`src/rtl/serial_byte_loader.sv`:
```
// Serial-to-parallel loader: assembles BIT_COUNT serial bits, then issues one store pulse for a latch array.
// Latency: data_out and store update on the edge that accepts the last bit; done follows one edge later, IDLE one edge after that.
// Backpressure: bit_valid=0 stalls SHIFT indefinitely; start is ignored (not queued) while busy.
module serial_byte_loader #(
  parameter int BIT_COUNT = 8,
  parameter bit MSB_FIRST = 1'b1
) (
  input  logic                               clk,
  input  logic                               rst_n,
  input  logic                               start,
  input  logic                               serial_in,
  input  logic                               bit_valid,
  input  logic                               abort,
  output logic [BIT_COUNT-1:0]               data_out,
  output logic                               store,
  output logic                               busy,
  output logic                               done,
  output logic [$clog2(BIT_COUNT+1)-1:0]     bit_count
);

  localparam int CW = $clog2(BIT_COUNT + 1);

  typedef enum logic [1:0] {IDLE, SHIFT, STORE, HOLD} state_t;

  state_t               state;
  logic [BIT_COUNT-1:0] shreg;
  logic [BIT_COUNT-1:0] shreg_nxt;
  logic                 last_bit;

  // Next shift-register value with the incoming bit inserted at the configured end.
  always_comb begin
    shreg_nxt = shreg;
    if (MSB_FIRST) begin
      shreg_nxt = {shreg[BIT_COUNT-2:0], serial_in};
    end else begin
      shreg_nxt = {serial_in, shreg[BIT_COUNT-1:1]};
    end
    last_bit = (bit_count == CW'(BIT_COUNT - 1));
  end

  // Frame FSM; every output is a register so the latch array sees glitch-free store and data.
  always_ff @(posedge clk) begin
    if (!rst_n) begin
      state     <= IDLE;
      shreg     <= '0;
      data_out  <= '0;
      store     <= 1'b0;
      busy      <= 1'b0;
      done      <= 1'b0;
      bit_count <= '0;
    end else begin
      case (state)
        IDLE: begin
          store     <= 1'b0;
          done      <= 1'b0;
          bit_count <= '0;
          busy      <= 1'b0;
          if (start) begin
            shreg <= '0;
            busy  <= 1'b1;
            state <= SHIFT;
          end
        end
        SHIFT: begin
          if (abort) begin
            // Drop the partial frame; data_out keeps the previous word.
            bit_count <= '0;
            busy      <= 1'b0;
            state     <= IDLE;
          end else if (bit_valid) begin
            shreg     <= shreg_nxt;
            bit_count <= bit_count + 1'b1;
            if (last_bit) begin
              data_out <= shreg_nxt;
              store    <= 1'b1;
              state    <= STORE;
            end
          end
        end
        STORE: begin
          // Single-cycle pulse; data_out stays put through the following HOLD cycle.
          store <= 1'b0;
          done  <= 1'b1;
          state <= HOLD;
        end
        HOLD: begin
          done      <= 1'b0;
          busy      <= 1'b0;
          bit_count <= '0;
          state     <= IDLE;
        end
        default: begin
          store     <= 1'b0;
          done      <= 1'b0;
          busy      <= 1'b0;
          bit_count <= '0;
          state     <= IDLE;
        end
      endcase
    end
  end

endmodule

```
`config.mk`:
```
export PLATFORM = asap7
export DESIGN_NAME = serial_byte_loader
export DESIGN_NICKNAME = d
export VERILOG_FILES = /design/src/rtl/serial_byte_loader.sv
export SDC_FILE = /design/constraint.sdc
export NUM_CORES = 1
export LEC_CHECK = 0
export BUFFER_PORTS_ARGS = -buffer_cell BUFx3_ASAP7_75t_R
export CAP_MARGIN = 20
export CORE_ASPECT_RATIO = 0.6
export CORE_UTILIZATION = 55
export CORNER = BC
export CTS_BUF_LIST = BUFx8_ASAP7_75t_R BUFx16f_ASAP7_75t_R
export CTS_CLUSTER_DIAMETER = 25
export DETAILED_ROUTE_END_ITERATION = 16
export GPL_TIMING_DRIVEN = 0
export HOLD_SLACK_MARGIN = 8.0
export PLACE_DENSITY = 0.79
export SYNTH_ARGS = -nofsm -noshare
export SYNTH_HDL_FRONTEND = slang
export SYNTH_SLANG_ARGS = --single-unit
```
`constraint.sdc`:
```
# times in ps, capacitances in fF
create_clock -name clk -period 237 [get_ports clk]
set_input_delay 35.55 -clock clk [delete_from_list [all_inputs] [get_ports clk]]
set_output_delay 35.55 -clock clk [all_outputs]
set_load 3 [all_outputs]
```
==> results by group <==
Run status
  – Status: finished, final reports clean

Synthesis
  – Cell type with the highest aggregate area in the netlist: DFFHQNx1_ASAP7_75t_R
  – Primary flip-flop cell chosen by synthesis mapping: DFFHQNx1_ASAP7_75t_R
  – Post-synthesis instance area: 17.18 um2
  – Fraction of the yosys area taken by sequential cells: 0.4075
  – Count of state elements after synthesis: 24
  – Share of the synthesized area in the top cell type: 0.4075
  – Number of nets produced by synthesis: 143
  – Post-synthesis average cell area: approximately 0.13 um2
  – Number of warning messages in the yosys log: 1
  – Gate count of the mapped netlist: 137
  – Synth cell types: 28
  – Fraction of registers with async set/reset: 0
  – Largest cells by area after synthesis: DFFHQNx1_ASAP7_75t_R, AO21x1_ASAP7_75t_R, OA211x2_ASAP7_75t_R, AND2x2_ASAP7_75t_R, INVx1_ASAP7_75t_R

STA
  – Worst-case setup margin in the final layout: 81.95 ps
  – Final hold violation count: 0
  – # setup viols final: 0
  – Clock Skew: 1.675 ps
  – Post-Route Setup TNS: 0 ps
  – Fmax: 6449 MHz
  – Time the final worst path needs with I/O delays and setup: 155.1 ps
  – RSZ-0062 raised after global routing: no
  – Final worst path period share: 0.6542
  – Worst-Margin Slew: 41.73 ps
  – Relative max-transition margin: 0.8696
  – Pins Over Slew Limit: 0

Power
  – Leakage power of the design: 14.64 nW
  – NetSw: 68.87 uW
  – Clock share of power: 0.395
  – Switching Share: 0.2183
  – Ratio of total power to cell area: ~15000 nW/um2
  – Internal power: approximately 250 uW
  – Combinational share of power: 0.109
  – Share of total power in sequential cells: 0.496
  – Worst voltage drop across the vdd grid: slightly below 4 mV

Route
  – DRC marker count from the first detailed-route iteration: 32
  – Vias after detailed routing: 1302
  – 1st-pass router iterations: 2
  – Via count normalized by instance count: 6.817
  – Average detailed-routed wire length per instance: 1.686 um
  – Residual antenna-violating net count after detailed routing: 0
  – Remaining design rule violation count: 0
  – Wirelength, routed: 322 um

GRT
  – First-pass GRT wire length: 531 um
  – Largest net degree at the start of global routing: 14
  – Via count of the first global-routing pass: approximately 1.2k
  – All-Layer GR Usage: 0.07022
  – Overflow left after global routing: 0

Clock network
  – Cells resized by post-CTS repair: 0
  – TritonCTS clock tree: built
  – Number of buffers added for setup after CTS: 0
  – Clock H-tree levels: 1
  – Hold_buf cts: 0
  – Insertion delay of the later-clocked pin in the worst-skew pair: 35 ps
  – Clock root buffer: BUFx8_ASAP7_75t_R
  – Clock-pin slew reported for the worst setup and hold paths after clock tree synthesis: 13 ps
  – Number of clock sinks: 24
  – Clock buffers created by TritonCTS: 3
  – Buffer levels on the longest clock path: 2

Flow run
  – Maximum Capacitance Violations: 0

Setup path
  – Critical path peak fanout: 5
  – Worst Path Required: just over 200 ps
  – Critical Path Source Type: flop
  – Critical Path AT: 120 ps
  – Critical Path End Type: primary output
  – Type of the setup path with the least slack: reg2out

Cells and area
  – Final Net Count: 168
  – Utilization after layout: 0.7048
  – Number of diodes: 0
  – Proportion of layout cells with a drive suffix above 1: 0.4348
  – Final instance count without filler cells: 191
  – Post-route cell area: ~20 um2
  – Post-synthesis to final-layout area growth: 19.36%

Place
  – PortBufs: 20
  – GP Congestion: 0.4750
  – Total instance count after detailed placement: 187
  – DPL Wire Length: around 240 um
  – Minimum setup slack after placement: 82.04 ps
  – Placed cell areas: 19.80 um2

Floorplanning
  – Count of boundary I/O pins: 21
  – Die ar.: 58.31 um2
  – Die boundary width: 9.214 um
  – Starting density of the core: 0.5905
  – Die H: 6.328 um
  – Row count: 15
  – Total core area: 29.09 um2

Min path
  – Path type of the worst min-delay path: in2reg
[sequential cells by signal (all words and copies together), names as in the netlist]
register and cells:
store 1, done 1, busy 1, data_out 8
shreg 7, state 2, bit_count 4
[per-stage QoR]
step	hold slack (ps)	power [mW]
6_report	17.09	0.3155
4_1_cts	17.12	0.3164
3_5_place_dp	46.98	0.1955
5_1_grt	16.73	0.3216
3_3_place_gp	46.35	0.1951
2_1_floorplan	39.94	0.1870
[layout by cell type (no fill, tap or decap), drive strengths merged]
cell type / synthesis / routed
OA211: 11 / 11
AND2: 12 / 12
AND3: 3 / 3
AO22: 1 / 1
AO221: 1 / 1
DFFHQN: 24 / 24
AND5: 1 / 1
OR4: 1 / 1
AND4: 9 / 9
INV: 27 / 27
AOI21: 2 / 2
OR3: 4 / 4
BUF: 7 / 31
AO21: 19 / 19
OA31: 1 / 1
OR2: 2 / 2
OAI21: 1 / 1
NOR2: 2 / 2
NOR3: 1 / 1
NAND2: 3 / 3
OA21: 5 / 5
[critical path, stage by stage (launching register included)]
cell and delay (ps):
DFFHQNx1_ASAP7_75t_R 52, INVx1_ASAP7_75t_R 15, BUFx3_ASAP7_75t_R 17
[layout make-up]
| class | count | area (um2) |
|---|---|---|
| fill | 166 | 8.588 |
| multi-input combinational | 79 | 8.121 |
| sequential | 24 | 6.998 |
| timing repair buffer | 20 | 1.750 |
| inverter | 27 | 1.239 |
| tap | 30 | 0.8748 |
| buffer | 7 | 0.8165 |
| clock buffer | 4 | 0.6998 |
[power groups by stage]
stage               clock network (mW)  logic, mW  registers [mW]
floorplan                            0     0.0258           0.161
global placement                     0     0.0338           0.161
detailed placement                   0     0.0341           0.161
CTS                              0.126     0.0342           0.156
global route                     0.129     0.0357           0.156
finish                           0.125     0.0345           0.156
[path summary, 6_finish.rpt]
kind	start	slack (ps)	cells after the start	end
max	bit_count[0]$_SDFFE_PN0P_	82	2	bit_count[0]
min reg2reg	store$_SDFFE_PN0P_	48	2	store$_SDFFE_PN0P_
max reg2reg	state[0]$_SDFFE_PN0P_	84	5	bit_count[2]$_SDFFE_PN0P_
min	start	17	3	state[0]$_SDFFE_PN0P_
[routing by layer]
layer  part of all wire  routed length, um  GRT usage  up-vias
M3                 0.45                144     0.1325       90
M7                    0                  0          0        -
M2                 0.41                132     0.1647      686
M5                0.028                  9    0.01920        0
M4                 0.11                 36    0.02632       15
M6                    0                  0          0        0
M1                    -                  -          -      511
[synthesized netlist by cell type, drive strengths merged, types with 2 or more instances]
library cell / n
AND4: 9
BUF: 7
AND2: 12
INV: 27
OA21: 5
OR2: 2
OR3: 4
OA211: 11
DFFHQN: 24
AND3: 3
NAND2: 3
AOI21: 2
AO21: 19
NOR2: 2
[cell families after synthesis]
logic type / count (synthesis) / share of synthesized area
buffers and inverters: 34 / 0.1197
AOI/OAI and AO/OA: 41 / 0.2504
DFF: 24 / 0.4075
and+or+nand+nor: 38 / 0.2224
No activity file was read; power rests on OpenSTA's default activity.
